### src/rtl/psd_display_pkg.sv
// Shared types, glyphs and sizing helpers for the
// seven-segment scan driver.
package psd_display_pkg;

    localparam logic [6:0] SEG_BLANK = 7'h7F;
    localparam logic [6:0] SEG_DASH  = 7'h3F;

    typedef struct packed {
        logic       dash;
        logic       blank;
        logic [3:0] val;
    } dcode_t;

    typedef enum logic [1:0] {
        IDLE,
        CONVERT,
        COMMIT
    } state_t;

    // ceil(w * log10(2)); w*log10(2) is never an integer for w >= 1
    function automatic int bcd_digits(input int w);
        return (w * 301030 + 999999) / 1000000;
    endfunction

    function automatic logic [6:0] glyph(input logic [3:0] v);
        logic [6:0] g;
        case (v)
            4'h0: g = 7'h40;
            4'h1: g = 7'h79;
            4'h2: g = 7'h24;
            4'h3: g = 7'h30;
            4'h4: g = 7'h19;
            4'h5: g = 7'h12;
            4'h6: g = 7'h02;
            4'h7: g = 7'h78;
            4'h8: g = 7'h00;
            4'h9: g = 7'h10;
            4'hA: g = 7'h08;
            4'hB: g = 7'h03;
            4'hC: g = 7'h46;
            4'hD: g = 7'h21;
            4'hE: g = 7'h06;
            4'hF: g = 7'h0E;
        endcase
        return g;
    endfunction

    function automatic logic [6:0] seg_of(input dcode_t c);
        if (c.dash)
            return SEG_DASH;
        if (c.blank)
            return SEG_BLANK;
        return glyph(c.val);
    endfunction

endpackage

### src/rtl/bin2bcd_seq.sv
// Sequential double-dabble: one shift-add-3 step per
// cycle, DATA_W steps after start, done pulses once.
module bin2bcd_seq
    import psd_display_pkg::*;
#(
    parameter int DATA_W = 16,
    parameter int NBCD   = bcd_digits(DATA_W)
) (
    input  logic                clock,
    input  logic                reset,
    input  logic                start,
    input  logic [DATA_W-1:0]   bin,
    output logic                done,
    output logic [4*NBCD-1:0]   bcd
);

    localparam int CW = $clog2(DATA_W + 1);

    logic [DATA_W-1:0] sh;
    logic [CW-1:0]     cnt;
    logic              run;
    logic [4*NBCD-1:0] adj;

    always_comb begin
        adj = bcd;
        for (int i = 0; i < NBCD; i++) begin
            if (bcd[4*i +: 4] >= 4'd5)
                adj[4*i +: 4] = bcd[4*i +: 4] + 4'd3;
        end
    end

    always_ff @(posedge clock or negedge reset) begin
        if (!reset) begin
            sh   <= '0;
            bcd  <= '0;
            cnt  <= '0;
            run  <= 1'b0;
            done <= 1'b0;
        end else begin
            done <= 1'b0;
            if (start) begin
                sh  <= bin;
                bcd <= '0;
                cnt <= CW'(DATA_W);
                run <= 1'b1;
            end else if (run) begin
                {bcd, sh} <= {adj[4*NBCD-2:0], sh, 1'b0};
                cnt       <= cnt - 1'b1;
                if (cnt == CW'(1)) begin
                    run  <= 1'b0;
                    done <= 1'b1;
                end
            end
        end
    end

endmodule

### src/rtl/bcd7seg_scan_driver.sv
// Multi-digit common-anode seven-segment driver with
// decimal/hex conversion, blanking and overflow dashes.
module bcd7seg_scan_driver
    import psd_display_pkg::*;
#(
    parameter int DATA_W        = 16,
    parameter int DIGITS        = 5,
    parameter int REFRESH_DIV   = 100000,
    parameter bit BLANK_LEADING = 1'b1
) (
    input  logic              clock,
    input  logic              reset,
    input  logic              load_valid,
    output logic              load_ready,
    input  logic [DATA_W-1:0] load_data,
    input  logic              hex_mode,
    output logic              busy,
    output logic              overflow,
    output logic [6:0]        seg,
    output logic              dp,
    output logic [DIGITS-1:0] an
);

    localparam int NBCD = bcd_digits(DATA_W);
    localparam int NS   = (NBCD > DIGITS) ? NBCD : DIGITS;
    localparam int PW   = $clog2(REFRESH_DIV);
    localparam int IW   = (DIGITS > 1) ? $clog2(DIGITS) : 1;

    state_t                   state, nstate;
    logic [DATA_W-1:0]        data_q;
    logic                     hex_q;
    logic                     hex_done;
    logic                     bcd_done;
    logic [4*NBCD-1:0]        bcd;
    logic                     accept;
    logic [4*NS-1:0]          src;
    logic                     ovf_c;
    logic                     lead;
    dcode_t [DIGITS-1:0]      code;
    dcode_t [DIGITS-1:0]      disp;
    logic [PW-1:0]            pre;
    logic [IW-1:0]            idx, idx_n;
    logic                     tc;

    assign load_ready = (state == IDLE);
    assign busy       = !load_ready;
    assign accept     = load_valid && load_ready;
    assign dp         = 1'b1;

    bin2bcd_seq #(
        .DATA_W (DATA_W),
        .NBCD   (NBCD)
    ) u_b2b (
        .clock (clock),
        .reset (reset),
        .start (accept && !hex_mode),
        .bin   (load_data),
        .done  (bcd_done),
        .bcd   (bcd)
    );

    always_ff @(posedge clock or negedge reset) begin
        if (!reset)
            state <= IDLE;
        else
            state <= nstate;
    end

    always_comb begin
        nstate = state;
        unique case (state)
            IDLE:    if (accept) nstate = CONVERT;
            CONVERT: if (hex_q ? hex_done : bcd_done)
                         nstate = COMMIT;
            COMMIT:  nstate = IDLE;
            default: nstate = IDLE;
        endcase
    end

    always_ff @(posedge clock or negedge reset) begin
        if (!reset) begin
            data_q   <= '0;
            hex_q    <= 1'b0;
            hex_done <= 1'b0;
        end else begin
            if (accept) begin
                data_q <= load_data;
                hex_q  <= hex_mode;
            end
            hex_done <= (state == CONVERT) && hex_q && !hex_done;
        end
    end

    // Digits are scanned from the top so blanking stops at
    // the first nonzero digit; overflow forces dashes.
    always_comb begin
        src   = hex_q ? (4*NS)'(data_q) : (4*NS)'(bcd);
        ovf_c = 1'b0;
        lead  = 1'b1;
        code  = '0;
        for (int i = DIGITS; i < NS; i++) begin
            if (src[4*i +: 4] != 4'd0)
                ovf_c = 1'b1;
        end
        for (int i = DIGITS - 1; i >= 0; i--) begin
            code[i].val  = src[4*i +: 4];
            code[i].dash = ovf_c;
            if (src[4*i +: 4] != 4'd0)
                lead = 1'b0;
            code[i].blank = BLANK_LEADING && lead
                            && (i != 0) && !ovf_c;
        end
    end

    always_ff @(posedge clock or negedge reset) begin
        if (!reset) begin
            overflow <= 1'b0;
            for (int i = 0; i < DIGITS; i++)
                disp[i] <= {1'b0, BLANK_LEADING && (i != 0), 4'd0};
        end else if (state == COMMIT) begin
            overflow <= ovf_c;
            disp     <= code;
        end
    end

    assign tc = (pre == PW'(REFRESH_DIV - 1));

    always_comb begin
        idx_n = idx;
        if (tc)
            idx_n = (idx == IW'(DIGITS - 1)) ? '0 : idx + 1'b1;
    end

    always_ff @(posedge clock or negedge reset) begin
        if (!reset) begin
            pre <= '0;
            idx <= '0;
            an  <= '1;
            seg <= SEG_BLANK;
        end else begin
            pre <= tc ? '0 : pre + 1'b1;
            idx <= idx_n;
            an  <= ~(DIGITS'(1) << idx_n);
            seg <= seg_of(disp[idx_n]);
        end
    end

endmodule

### config.mk
export PLATFORM = asap7
export DESIGN_NAME = bcd7seg_scan_driver
export DESIGN_NICKNAME = d
export VERILOG_FILES = /design/src/rtl/psd_display_pkg.sv /design/src/rtl/bin2bcd_seq.sv /design/src/rtl/bcd7seg_scan_driver.sv
export SDC_FILE = /design/constraint.sdc
export NUM_CORES = 1
export LEC_CHECK = 0
export ABC_AREA = 0
export BUFFER_PORTS_ARGS = -buffer_cell BUFx4_ASAP7_75t_R
export CAP_MARGIN = 5
export CORE_ASPECT_RATIO = 0.6
export CORE_UTILIZATION = 60
export CORNER = WC
export CTS_CLUSTER_SIZE = 28
export DETAILED_ROUTE_END_ITERATION = 7
export GPL_TIMING_DRIVEN = 0
export PLACE_DENSITY = 0.87
export SYNTH_ARGS = -nofsm -noshare
export SYNTH_HDL_FRONTEND = slang
export SYNTH_SLANG_ARGS = --single-unit
### constraint.sdc
# times in ps, capacitances in fF
create_clock -name clock -period 730 [get_ports clock]
set_input_delay 182.5 -clock clock [delete_from_list [all_inputs] [get_ports clock]]
set_output_delay 182.5 -clock clock [all_outputs]
set_load 2 [all_outputs]
Yosys cells after proc, flatten, opt, wreduce, memory -nomap -nowiden. Memories as Yosys holds them, arrays and structs flattened. Index checks and enable logic that the tools add are counted.

Output and inout port bits: 16. Memories: 1. Register bits after elaboration: 119. Bits of input ports: 20. Word-level logic and storage cells: 98. Memory bits (read-only): 112.

Equality and inequality tests: 7. Reductions and logical operators: 14. Multiplexer cells: 38. Order comparisons: 6. Shifts and indexed selects: 1. Add/subtract/negate cells: 8. Bitwise operators: 1.

Memories: (name not given) (depth 16, width 7, read ports 1, clocked after Yosys merged registers in 0, write ports 0, RTL line psd_display_pkg.sv:27) `case (v)`.

Operators with widths (count): $mux 20 (3); $mux 16 (2); $mux 7 (4); $ge 4x3->1 const B (5); $bmux 6 s3 (1); $add 17x1->17 const B (1); $eq 17x17->1 const B (1); $mux 17 (1); $add 4x2->4 const B (4); $mux 4 (4); $reduce_bool 4->1 (4); $mux 1 (14); $mux 5 (2); $mux 3 (3); $mux 6 (1); $eq 5x1->1 const B (1); $not 5->5 (1); $shl 1x3->5 const A (1); $sub 5x1->5 const B (1); $logic_and 1x1->1 (4); $lt 3x4->1 const B (1); $mux 2 (2); $pmux 2 s2 (1); $add 3x1->3 const B (1); other kinds (10) (12).

Longest topological paths before layout. Gate-level depths: netlist of the first run.

Depth after elaboration: 9. Gate-level depth with buffers: 12. Gate-level depth less buffers: 11.

Modules after synthesis. Synthesis of the first run repeated with hierarchy kept, for this count alone.

Cells, all modules: 639. Area, all modules: 94.857 um^2.

Modules (own cells, without submodules): bcd7seg_scan_driver (sequential area each 28.810 um^2, area an instance 59.064 um^2, times used 1, cells each 393); bin2bcd_seq (sequential area each 16.300 um^2, area an instance 35.794 um^2, times used 1, cells each 246).

Worst setup path after synthesis of the first run. Ideal clock, no wire load.

Path type: reg2reg. Start: register pre[0]. End: register pre[16]. Period minus slack after synthesis: 641.1 ps. Setup time: 33.8 ps. Data required time: 696.2 ps. Stages on the path, launching flop included: 10. Arrival: 607.3 ps. Slack: 88.9 ps. Buffers on the path: 0. Cells stage by stage: DFFASRHQNx1 OR5x1 OR4x1 OR2x2 OR3x1 OR3x1 OR3x1 OR2x2 XNOR2x1 AND2x2.

Longest elaborated chain between the ends: 2. Elaborated cells between the ends (all ways): 3. Classes of those cells: add/sub (1); eq/ne (1); mux (1).

Ends and longest elaborated chain: start: declaration (RTL line bcd7seg_scan_driver.sv:41) `logic [PW-1:0] pre;`; start signal: assignment (RTL line bcd7seg_scan_driver.sv:141) `pre <= tc ? '0 : pre + 1'b1;`; $add 17x1->17 / $eq 17x17->1 (equally long branches) (RTL line bcd7seg_scan_driver.sv:141, bcd7seg_scan_driver.sv:126); $mux 17 * (RTL line bcd7seg_scan_driver.sv:141).

Mark *: on every way between the ends. The rest lies on a longest branch, timed or not. A chain may end at the register's enable or synchronous reset.

Worst setup path in the final report of the first run.
Start: register pre[0]. End: register seg[1].

Longest elaborated chain between the ends: 8. Elaborated cells between the ends (all ways): 11. Classes of those cells: eq/ne (1); mux (9); memory (1).

Ends and longest elaborated chain: $eq 17x17->1 * (RTL line bcd7seg_scan_driver.sv:126) `assign tc = (pre == PW'(REFRESH_DIV - 1));`; $mux 3 * (RTL line bcd7seg_scan_driver.sv:130) `if (tc)`; named net idx_n[0] (RTL line bcd7seg_scan_driver.sv:42) `logic [IW-1:0] idx, idx_n;`; $bmux 6 s3 * (RTL line bcd7seg_scan_driver.sv:144) `seg <= seg_of(disp[idx_n]);`; $mux 6 (not written as such) * (RTL line bcd7seg_scan_driver.sv:144); parallel branches: the longest is 3 deep, another holds $mem_v2 16x7; $mux 7 * (RTL line psd_display_pkg.sv:51) `if (c.blank)`; end signal: assignment (RTL line bcd7seg_scan_driver.sv:144); end: declaration (RTL line bcd7seg_scan_driver.sv:19) `output logic [6:0] seg,`.

Mark *: on every way through the listed nets, which the timed path passes. The select of a mux whose other input is x is not followed.

==> summary.md, run 1 <==
| Metric | Value |
|---|---|
| PwrDens | 6760 nW/um^2 |
| Post-DR wirelength/cell | 2.15 um |
| Crit-path cells | OR5x1, AOI211x1, NAND3x2, NAND2x2, BUFx6f, OA21x2, OA222x2, AND2x2, XNOR2x1, AO221x1 |
| Switch share | 0.365 |
| Net count, final | 832 |
| Adder-cell share of the synthesized area | 0.00141 |
| GRT Overall Usage | 0.114 |
| Num Clock Sinks | 119 |
| Worst skew pair latency | 125 ps |
| HPWL Detailed | 1440 um |
| Largest cells by area after synthesis | DFFASRHQNx1 48%, AO21x1 8.4%, OA211x2 5.1% |
| Internal power | 473 uW |
| IO buf count | 33 |
| Area grow syn2layout | 18.4% |
| Die Area | 211 um^2 |
| Slew Viols, Final | 0 |
| Inserted Clock Buffers | 17 |
| Compound-Gate Fraction of Synth Area | 0.225 |
| Maximum net fanout on the critical path | 10 |
| Switching power | 272 uW |
| Max clock buf depth | 2 |
| Clock power frac | 0.217 |
| Post-synthesis cell type count | 41 |
| Slew @ Worst Pin | 115 ps |
| Tcrit/Tclk final | 0.962 |
| CTS tree | built |
| DRC Markers | 0 |
| Hold Vio Cnt, Final | 0 |
| Fin cells | 895 |
| Die Y | 11.7 um |
| Largest family of logic cells by synthesized area | compound AO/OA/AOI/OAI gates |
| Sequential cell area fraction in the yosys report | 0.484 |
| Clock skew | 8.54 ps |
| Mapped Cells | 638 |
| Vias in the first global route | 6027 |
| Post-synthesis register bit count | 119 |
| Top-area cell type share of the netlist area | 0.484 |
| Crit path launch type | register |
| WP data arrival | 792 ps |
| Max Cap Viol | 0 |
| Antenna cell count | 0 |
| Worst slack, placed | 43.1 ps |
| Clock-pin slew on the worst setup and hold paths | 24 ps |
| Top-count cell post-synth | DFFASRHQNx1 |
| Depth of the worst register-to-register path | 10 |
| Largest stage delay, worst path | 122 ps |
| First-pass GRT wire length | 3050 um |
| Top_reg_cell synth | DFFASRHQNx1 |
| Reg-to-reg slack, setup | 28 ps |
| Sequential share of power | 0.344 |
| Drt pass-1 iters | 4 |
| Global route overflow | 0 |
| WL final | 1920 um |
| Cell Count Post-Placement | 863 |
| Critical path buffer and inverter count | 1 |
| Htree depth | 4 |
| Leading area contributor after synthesis | DFFASRHQNx1 |
| Post-layout min period | 702 ps |
| Hold_buf cts | 0 |
| Top cells by count, synth | 119 x DFFASRHQNx1, 89 x AO21x1, 78 x INVx1, 52 x NAND2x1, 41 x OA211x2 |
| Endpoints failing setup | 0 |
| RSZ-0062 raised after global routing | false |
| Simple logic cell fraction of the synthesized area | 0.184 |
| Row count | 35 |
| Worst hold-check path type | in -> async |
| Gpl congestion | 0.616 |
| Setup TNS | 0 ps |
| Leakage | 1090 nW |
| Avg Inst Size Synth | 0.146 um^2 |
| Chip Width | 18.1 um |
| Max IR drop VDD | 0.00356 V |
| Worst EP required | 820 ps |
| Kind of cell adding the most delay to the critical path | simple AND/OR/NAND/NOR gates |
| Clock root buffer | BUFx4 |
| Status | complete, no violations |
| Mapped Area | 93.2 um^2 |
| Crit path depth | 10 |
| Antenna-violating nets left | 0 |
| Fin worst setup slack | 27.6 ps |
| Critical path type | reg -> reg |
| XOR/XNOR Fraction of Synth Area | 0.0296 |
| Ys async rst share | 1.00 |
| Resized Gates After CTS | 0 |
| Initial Util | 0.615 |
| Fraction of layout cells with a size suffix above 1 | 0.295 |
| Ports | 36 |
| F_max | 1420 MHz |
| Post-CTS Repair Setup Buffers | 0 |
| Gate power share | 0.439 |
| Yosys warning count | 1 |
| CORE AREA | 152 um^2 |
| Slew headroom | 0.641 |
| DR iter-0 viols | 376 |
| Slowest stage cell, crit path | DFFASRHQNx1 |
| Worst Setup End Kind | register |
| Via count | 6774 |
| Largest net degree at the start of global routing | 39 |
| DR vias/cell | 7.57 |
==> state kept, by name, summed over array words and instances, names as in the netlist <==
register / flops
disp: 24
u_b2b.bcd: 20
pre: 17
data_q: 16
u_b2b.sh: 16
seg: 7
an: 5
u_b2b.cnt: 5
idx: 3
state: 2
hex_done: 1
hex_q: 1
u_b2b.done: 1
u_b2b.run: 1
==> logic make-up (layout without fill, tap and decap cells) <==
group | Yosys count | in the layout
compound gates | 193 | 193
xor+xnor | 17 | 17
fa+ha+maj | 1 | 1
buf+inv | 123 | 191
flops | 119 | 119
other cells | 2 | 121
simple gates | 183 | 183
==> power by group through the flow <==
stage | logic (mW) | registers [mW] | clock network (mW)
CTS | 0.324 | 0.256 | 0.162
floorplan | 0.274 | 0.250 | 0
global placement | 0.314 | 0.257 | 0
finish | 0.327 | 0.257 | 0.162
global route | 0.341 | 0.259 | 0.168
detailed placement | 0.322 | 0.258 | 0
==> worst paths after layout <==
path,from,end
max,pre[0],seg[1]
min,reset,u_b2b.sh[0]
max reg2reg,pre[0],seg[1]
min reg2reg,disp[26],disp[26]
max in group asynchronous,reset,seg[3]
min in group clock,disp[26],disp[26]
==> cells in the final DEF, fill, tap and decap left out, types with 2 or more instances in the layout <==
cell type / n
AOI211x1: 6
OA211x2: 41
AO221x1: 9
BUFx16f: 3
OA21x2: 13
NAND2x1: 52
TIEHIx1: 120
XNOR2x1: 2
INVx6: 4
DFFASRHQNx1: 119
AND2x2: 40
AO22x1: 4
OR3x1: 10
OAI21x1: 14
INVx4: 5
AND5x1: 8
CKINVDCx5p33: 2
AO222x2: 3
AOI21x1: 2
BUFx2: 38
AND4x1: 8
OA222x2: 4
INVx3: 3
BUFx6f: 3
AO21x1: 89
AO32x1: 6
BUFx4f: 2
BUFx4: 33
BUFx10: 16
OR4x1: 3
OR2x2: 8
XOR2x2: 7
NOR2x1: 35
XNOR2x2: 8
INVx1: 78
AND3x1: 13
==> area by class of cell <==
type | count | area (um^2)
buffer | 43 | 3.44
clock buffer | 18 | 3.54
clock inverter | 14 | 2.06
fill | 665 | 41.1
inverter | 80 | 3.57
multi-input combinational | 394 | 41.0
sequential | 119 | 45.1
tap | 70 | 2.04
tie | 121 | 5.29
timing repair buffer | 36 | 4.34
==> stage by stage <==
stage | hold slack [ps] | util | total power [mW] | instance area (um^2)
after floorplan | 77.9 | - | 0.524 | 98.4
after global placement | 82.3 | 0.685 | 0.571 | 104
after detailed placement | 86.7 | 0.692 | 0.580 | 105
after CTS | 56.1 | 0.729 | 0.742 | 110
after global routing | 50.3 | 0.729 | 0.768 | 110
final | 57.5 | 0.729 | 0.746 | 110
==> metal layers <==
layer | part of all wire | up-vias | GRT usage | routed length, um
M6 | 0 | 0 | 0 | 0
M4 | 0.19 | 33 | 0.0514 | 362
M2 | 0.34 | 3690 | 0.294 | 654
M7 | 0 | - | 0 | 0
M1 | - | 2398 | - | -
M3 | 0.46 | 653 | 0.203 | 877
M5 | 0.014 | 0 | 0.0212 | 26
==> worst register-to-register path, stage delays in order, from the launching register on <==
cell,delay [ps]
DFFASRHQNx1,122
OR5x1,113
AOI211x1,58
NAND3x2,42
NAND2x2,56
BUFx6f,50
OA21x2,39
OA222x2,68
AND2x2,45
XNOR2x1,33
AO221x1,42
Note: power is estimated with default switching activity, not from simulation.
==> run 2, diff against run 1 <==
--- a/config.mk
+++ b/config.mk
@@ -11,6 +11,7 @@
 export CORE_ASPECT_RATIO = 0.6
 export CORE_UTILIZATION = 60
 export CORNER = WC
+export CTS_BUF_LIST = BUFx8_ASAP7_75t_R
 export CTS_CLUSTER_SIZE = 28
 export DETAILED_ROUTE_END_ITERATION = 7
 export GPL_TIMING_DRIVEN = 0
==> summary.md, run 2 (synthesis gave the netlist of run 1 again) <==
| Metric | Value |
|---|---|
| Status | complete, no violations (unchanged) |
| Global route overflow | 0 (unchanged) |
| Resized Gates After CTS | 0 (unchanged) |
| Die Y | 11.7 um (unchanged) |
| Slew Viols, Final | 0 (unchanged) |
| CORE AREA | 152 um^2 (unchanged) |
| Drt pass-1 iters | 4 (unchanged) |
| Hold Vio Cnt, Final | 0 (unchanged) |
| Depth of the worst register-to-register path | 10 (unchanged) |
| Top Usage Layer GRT | M2 (unchanged) |
| Ports | 36 (unchanged) |
| Worst Setup End Kind | register (unchanged) |
| Endpoints failing setup | 0 (unchanged) |
| Area grow syn2layout | 18.0% (was 18.4%) |
| Htree depth | 4 (unchanged) |
| Antenna-violating nets left | 0 (unchanged) |
| Row count | 35 (unchanged) |
| Fraction of layout cells with a size suffix above 1 | 0.295 (unchanged) |
| Worst EP required | 788 ps (was 820 ps) |
| Vias in the first global route | 6009 (was 6027) |
| Inserted Clock Buffers | 17 (unchanged) |
| Largest net degree at the start of global routing | 39 (unchanged) |
| Kind of cell adding the most delay to the critical path | simple AND/OR/NAND/NOR gates (unchanged) |
| Crit-path cells | OR5x1, AOI211x1, NAND3x2, NAND2x2, BUFx6f, OA21x2, OA222x2, AND2x2, XNOR2x1, AO221x1 (unchanged) |
| DR iter-0 viols | 341 (was 376) |
| PwrDens | 6630 nW/um^2 (was 6760 nW/um^2) |
| Critical path type | reg -> reg (unchanged) |
| Post-CTS Repair Setup Buffers | 0 (unchanged) |
| Num Clock Sinks | 119 (unchanged) |
| Post-DR wirelength/cell | 2.16 um (was 2.15 um) |
| Slew @ Worst Pin | 115 ps (about the same) |
| Routing usage on M2 | 0.295 (was 0.294) |
| Hold_buf cts | 0 (unchanged) |
| WL final | 1930 um (was 1920 um) |
| Gpl congestion | 0.616 (unchanged) |
| Max clock buf depth | 2 (unchanged) |
| Net count, final | 832 (unchanged) |
| Slowest stage cell, crit path | DFFASRHQNx1 (unchanged) |
| Via count | 6777 (was 6774) |
| Maximum net fanout on the critical path | 10 (unchanged) |
| Slew headroom | 0.639 (was 0.641) |
| Most frequent cells in the layout | 120 x TIEHIx1, 119 x DFFASRHQNx1, 89 x AO21x1, 78 x INVx1, 52 x NAND2x1 (unchanged) |
| Setup TNS | 0 ps (unchanged) |
| Fillcell total | 680 (was 665) |
| Hold endpoint | disp[26] |
| Crit path launch type | register (unchanged) |
| Biggest register | disp (unchanged) |
| Max IR drop VDD | 0.00331 V (was 0.00356 V) |
| IO buf count | 33 (unchanged) |
| Initial Util | 0.615 (unchanged) |
| Depth of the worst hold-timing path | 1 |
| Post-layout min period | 699 ps (was 702 ps) |
| Grt M4 use | 0.0454 (was 0.0514) |
| Biggest regs | disp (24), u_b2b.bcd (20), pre (17) (unchanged) |
| Max Cap Viol | 0 (unchanged) |
| Largest register FFs | 24 (unchanged) |
| First-pass GRT wire length | 3060 um (was 3050 um) |
| Tcrit/Tclk final | 0.958 (was 0.962) |
| Worst R2R End | seg[1] (unchanged) |
| Largest stage delay, worst path | 122 ps (about the same) |
| Clock-pin slew on the worst setup and hold paths | 25 ps (was 24 ps) |
| Worst hold-check path type | reg -> reg (was in -> async) |
| Most common cell after layout, fill and taps aside | TIEHIx1 (unchanged) |
| Critical path buffer and inverter count | 1 (unchanged) |
| DR vias/cell | 7.57 (about the same) |
| Critical R2R Launch | pre[0] (unchanged) |
| DRC Markers | 0 (unchanged) |
| Hold_sp | disp[26] |
| Antenna cell count | 0 (unchanged) |
| RSZ-0062 raised after global routing | false (unchanged) |
| Cell Count Post-Placement | 863 (unchanged) |
| Reg-to-reg slack, setup | 31 ps (was 28 ps) |
| Clock skew | 5.96 ps (was 8.54 ps) |
| Die Area | 211 um^2 (unchanged) |
| HPWL Detailed | 1440 um (unchanged) |
| Fin cells | 895 (unchanged) |
| Clock root buffer | BUFx8 (was BUFx4) |
| M3 Usage GRT | 0.205 (was 0.203) |
| Chip Width | 18.1 um (unchanged) |
| WP data arrival | 757 ps (was 792 ps) |
| F_max | 1430 MHz (was 1420 MHz) |
| GRT Overall Usage | 0.115 (was 0.114) |
| CTS tree | built (unchanged) |
| Leakage | 1080 nW (was 1090 nW) |
| Worst skew pair latency | 90 ps (was 125 ps) |
-- run 2: worst reg2reg max path: cells and delay by family (launching register included) --
| family | cells | stage delay, ps |
|---|---|---|
| buffers and inverters | 1 | 49 |
| XOR/XNOR | 1 | 32 |
| flip-flops | 1 | 122 |
| AND/OR/NAND/NOR | 4 | 258 |
| AO/OA/AOI/OAI | 4 | 205 |
-- run 2: how the worst max path moves through the flow --
stage | start | end | slack [ps] | cells after the start
global route | pre[0] | seg[1] | 11 | 11
detailed placement | pre[0] | seg[1] | 43 | 10
finish | pre[0] | seg[1] | 31 | 10
floorplan | pre[0] | pre[16] | 89 | 9
global placement | pre[0] | seg[1] | 62 | 10
CTS | pre[0] | seg[1] | 37 | 10
-- run 2: area by class of cell --
class	instances	area (um^2)	share of cell area
clock inverter	14	2.06	0.0187
buffer	43	3.44	0.0313
clock buffer	18	3.15	0.0286
sequential	119	45.1	0.410
timing repair buffer	36	4.34	0.0395
tap	70	2.04	0.0186
inverter	80	3.57	0.0325
multi-input combinational	394	41.0	0.373
tie	121	5.29	0.0481
-- run 2: routing by layer --
layer / up-vias / wire [um]
M4: 40 / 359
M2: 3700 / 659
M1: 2399 / -
M3: 638 / 882
M7: - / 0
M5: 0 / 28
M6: 0 / 0
-- run 2: where the power goes --
part / switching, mW / leakage [nW] / total (mW) / internal (mW)
clock: 0.0699 / 83.6 / 0.145 / 0.0747
combinational: 0.156 / 727 / 0.328 / 0.171
sequential: 0.0444 / 267 / 0.257 / 0.212
-- run 2: per-stage QoR --
stage | hold slack [ps] | util | setup slack (ps) | power [mW] | instance area [um^2]
floorplan | 77.9 | - | 88.9 | 0.524 | 98.4
global placement | 82.3 | 0.685 | 61.9 | 0.571 | 104
detailed placement | 86.7 | 0.692 | 43.1 | 0.580 | 105
CTS | 85.3 | 0.726 | 36.6 | 0.725 | 110
global route | 85.7 | 0.726 | 11.2 | 0.751 | 110
finish | 86.2 | 0.726 | 30.6 | 0.730 | 110
==> run 3, diff against run 2 <==
--- a/config.mk
+++ b/config.mk
@@ -15,7 +15,7 @@
 export CTS_CLUSTER_SIZE = 28
 export DETAILED_ROUTE_END_ITERATION = 7
 export GPL_TIMING_DRIVEN = 0
-export PLACE_DENSITY = 0.87
+export PLACE_DENSITY = 0.77
 export SYNTH_ARGS = -nofsm -noshare
 export SYNTH_HDL_FRONTEND = slang
 export SYNTH_SLANG_ARGS = --single-unit
==> constraint.sdc (replaced) <==
# times in ps, capacitances in fF
create_clock -name clock -period 800 [get_ports clock]
set_input_delay 200 -clock clock [delete_from_list [all_inputs] [get_ports clock]]
set_output_delay 200 -clock clock [all_outputs]
set_load 2 [all_outputs]
==> summary.md, run 3 (synthesis gave the netlist of run 1 again) <==
| Metric | Value |
|---|---|
| Max Cap Viol | 0 (unchanged) |
| Net count, final | 831 (was 832) |
| Max clock buf depth | 2 (unchanged) |
| Post-DR wirelength/cell | 2.18 um (was 2.16 um) |
| Crit path launch type | register (unchanged) |
| Depth of the worst register-to-register path | 11 (was 10) |
| Hold_buf cts | 0 (unchanged) |
| F_max | 1450 MHz (was 1430 MHz) |
| Critical path type | reg -> reg (unchanged) |
| GRT Overall Usage | 0.116 (was 0.115) |
| Most common cell after layout, fill and taps aside | TIEHIx1 (unchanged) |
| Worst EP required | 857 ps (was 788 ps) |
| Setup TNS | 0 ps (unchanged) |
| Row count | 35 (unchanged) |
| Power Total | 651 uW (was 730 uW) |
| Die Area | 211 um^2 (unchanged) |
| Slew @ Worst Pin | 129 ps (was 115 ps) |
| Antenna cell count | 0 (unchanged) |
| Chip Width | 18.1 um (unchanged) |
| Worst setup path endpoint | seg[1] (unchanged) |
| Biggest register | disp (unchanged) |
| Global route overflow | 0 (unchanged) |
| Worst hold-check path type | reg -> reg (unchanged) |
| Post-layout util | 0.717 (was 0.726) |
| Cell Count Post-Placement | 862 (was 863) |
| Initial Util | 0.615 (unchanged) |
| DR iter-0 viols | 251 (was 341) |
| Critical R2R Launch | pre[0] (unchanged) |
| Via count | 6770 (was 6777) |
| Reg-to-reg slack, setup | 113 ps (was 31 ps) |
| Max IR drop VDD | 0.00299 V (was 0.00331 V) |
| Fraction of layout cells with a size suffix above 1 | 0.290 (was 0.295) |
| Clock-pin slew on the worst setup and hold paths | 22 ps (was 25 ps) |
| Fillcell total | 761 (was 680) |
| Status | complete, no violations (unchanged) |
| Leakage | 1060 nW (was 1080 nW) |
| Tcrit/Tclk final | 0.859 (was 0.958) |
| Post-CTS Repair Setup Buffers | 0 (unchanged) |
| Htree depth | 4 (unchanged) |
| Worst slack, placed | 119 ps (was 43.1 ps) |
| PwrDens | 5990 nW/um^2 (was 6630 nW/um^2) |
| Fin Hold WS | 87.6 ps (was 86.2 ps) |
| Clock root buffer | BUFx8 (unchanged) |
| First-pass GRT wire length | 3090 um (was 3060 um) |
| DR vias/cell | 7.57 (about the same) |
| Num Clock Sinks | 119 (unchanged) |
| RSZ-0062 raised after global routing | false (unchanged) |
| Worst skew pair latency | 91 ps (was 90 ps) |
| Post-Place Cell Area | 105 um^2 (about the same) |
| WL final | 1950 um (was 1930 um) |
| CTS tree | built (unchanged) |
| HPWL Detailed | 1470 um (was 1440 um) |
| Clock skew | 7.34 ps (was 5.96 ps) |
| Largest register FFs | 24 (unchanged) |
| Gpl congestion | 0.621 (was 0.616) |
| Ports | 36 (unchanged) |
| Post-layout min period | 687 ps (was 699 ps) |
| Fin cells | 894 (was 895) |
| Slew headroom | 0.598 (was 0.639) |
| CORE AREA | 152 um^2 (unchanged) |
| Vias in the first global route | 5960 (was 6009) |
| Drt pass-1 iters | 4 (unchanged) |
| Endpoints failing setup | 0 (unchanged) |
| Critical Path Start | pre[0] (unchanged) |
| Worst R2R End | seg[1] (unchanged) |
| Final instance area | 109 um^2 (was 110 um^2) |
| WP data arrival | 745 ps (was 757 ps) |
| Most frequent cells in the layout | 120 x TIEHIx1, 119 x DFFASRHQNx1, 89 x AO21x1, 81 x INVx1, 52 x NAND2x1 (was 120 x TIEHIx1, 119 x DFFASRHQNx1, 89 x AO21x1, 78 x INVx1, 52 x NAND2x1) |
| Die Y | 11.7 um (unchanged) |
| Resized Gates After CTS | 0 (unchanged) |
| Area grow syn2layout | 16.6% (was 18.0%) |
| Fin worst setup slack | 113 ps (was 30.6 ps) |
| Largest net degree at the start of global routing | 48 (was 39) |
| IO buf count | 33 (unchanged) |
| Inserted Clock Buffers | 17 (unchanged) |
| Slew Viols, Final | 0 (unchanged) |
| Hold Vio Cnt, Final | 0 (unchanged) |
| DRC Markers | 0 (unchanged) |
| Maximum net fanout on the critical path | 9 (was 10) |
| Biggest regs | disp (24), u_b2b.bcd (20), pre (17) (unchanged) |
| Antenna-violating nets left | 0 (unchanged) |
| Worst Setup End Kind | register (unchanged) |
## run 3: cell count changes in the layout (fill, tap and decap cells not counted), sizes merged
cell	delta
INV	+4
CKINVDC	-3
BUF	-2
## run 3: routing by layer
layer  up-vias  part of all wire  GRT usage  routed length (um)
M6           0                 0          0                   0
M2        3761              0.39      0.319                 770
M7           -                 0          0                   0
M1        2397                 -          -                   -
M5           2             0.017     0.0214                  34
M3         557              0.43      0.200                 846
M4          53              0.15     0.0377                 301
## run 3: worst min-delay path by stage
stage	cells after the start	to	start
after floorplan	1	disp[24]	disp[24]
after global placement	1	disp[26]	disp[26]
after detailed placement	1	disp[26]	disp[26]
after CTS	1	disp[26]	disp[26]
after global routing	1	disp[26]	disp[26]
final	1	disp[26]	disp[26]
## run 3: report_power, final
part	total (mW)	switching, mW	internal, mW
logic	0.299	0.142	0.156
registers	0.234	0.0395	0.194
clock network	0.119	0.0571	0.0618
## run 3: worst max-delay path, cell delays in order (launching register included)
cell and delay [ps]:
DFFASRHQNx1 120, OR5x1 111, AOI211x1 51, NAND3x2 40, NAND2x2 56, NOR3x2 49
INVx4 23, OA222x2 53, BUFx4f 35, AND2x2 36, XNOR2x1 32, AO221x1 40
## run 3: cell type report
cell class                      count  area [um^2]  area share
Sequential cell                   119         45.1       0.415
Tap cell                           70         2.04      0.0188
Buffer                             43         3.44      0.0317
Tie cell                          121         5.29      0.0487
Multi-Input combinational cell    394         41.0       0.377
Timing Repair Buffer               35         4.14      0.0381
Clock buffer                       17         2.97      0.0274
Inverter                           80         3.57      0.0329
Clock inverter                     15         1.09      0.0101
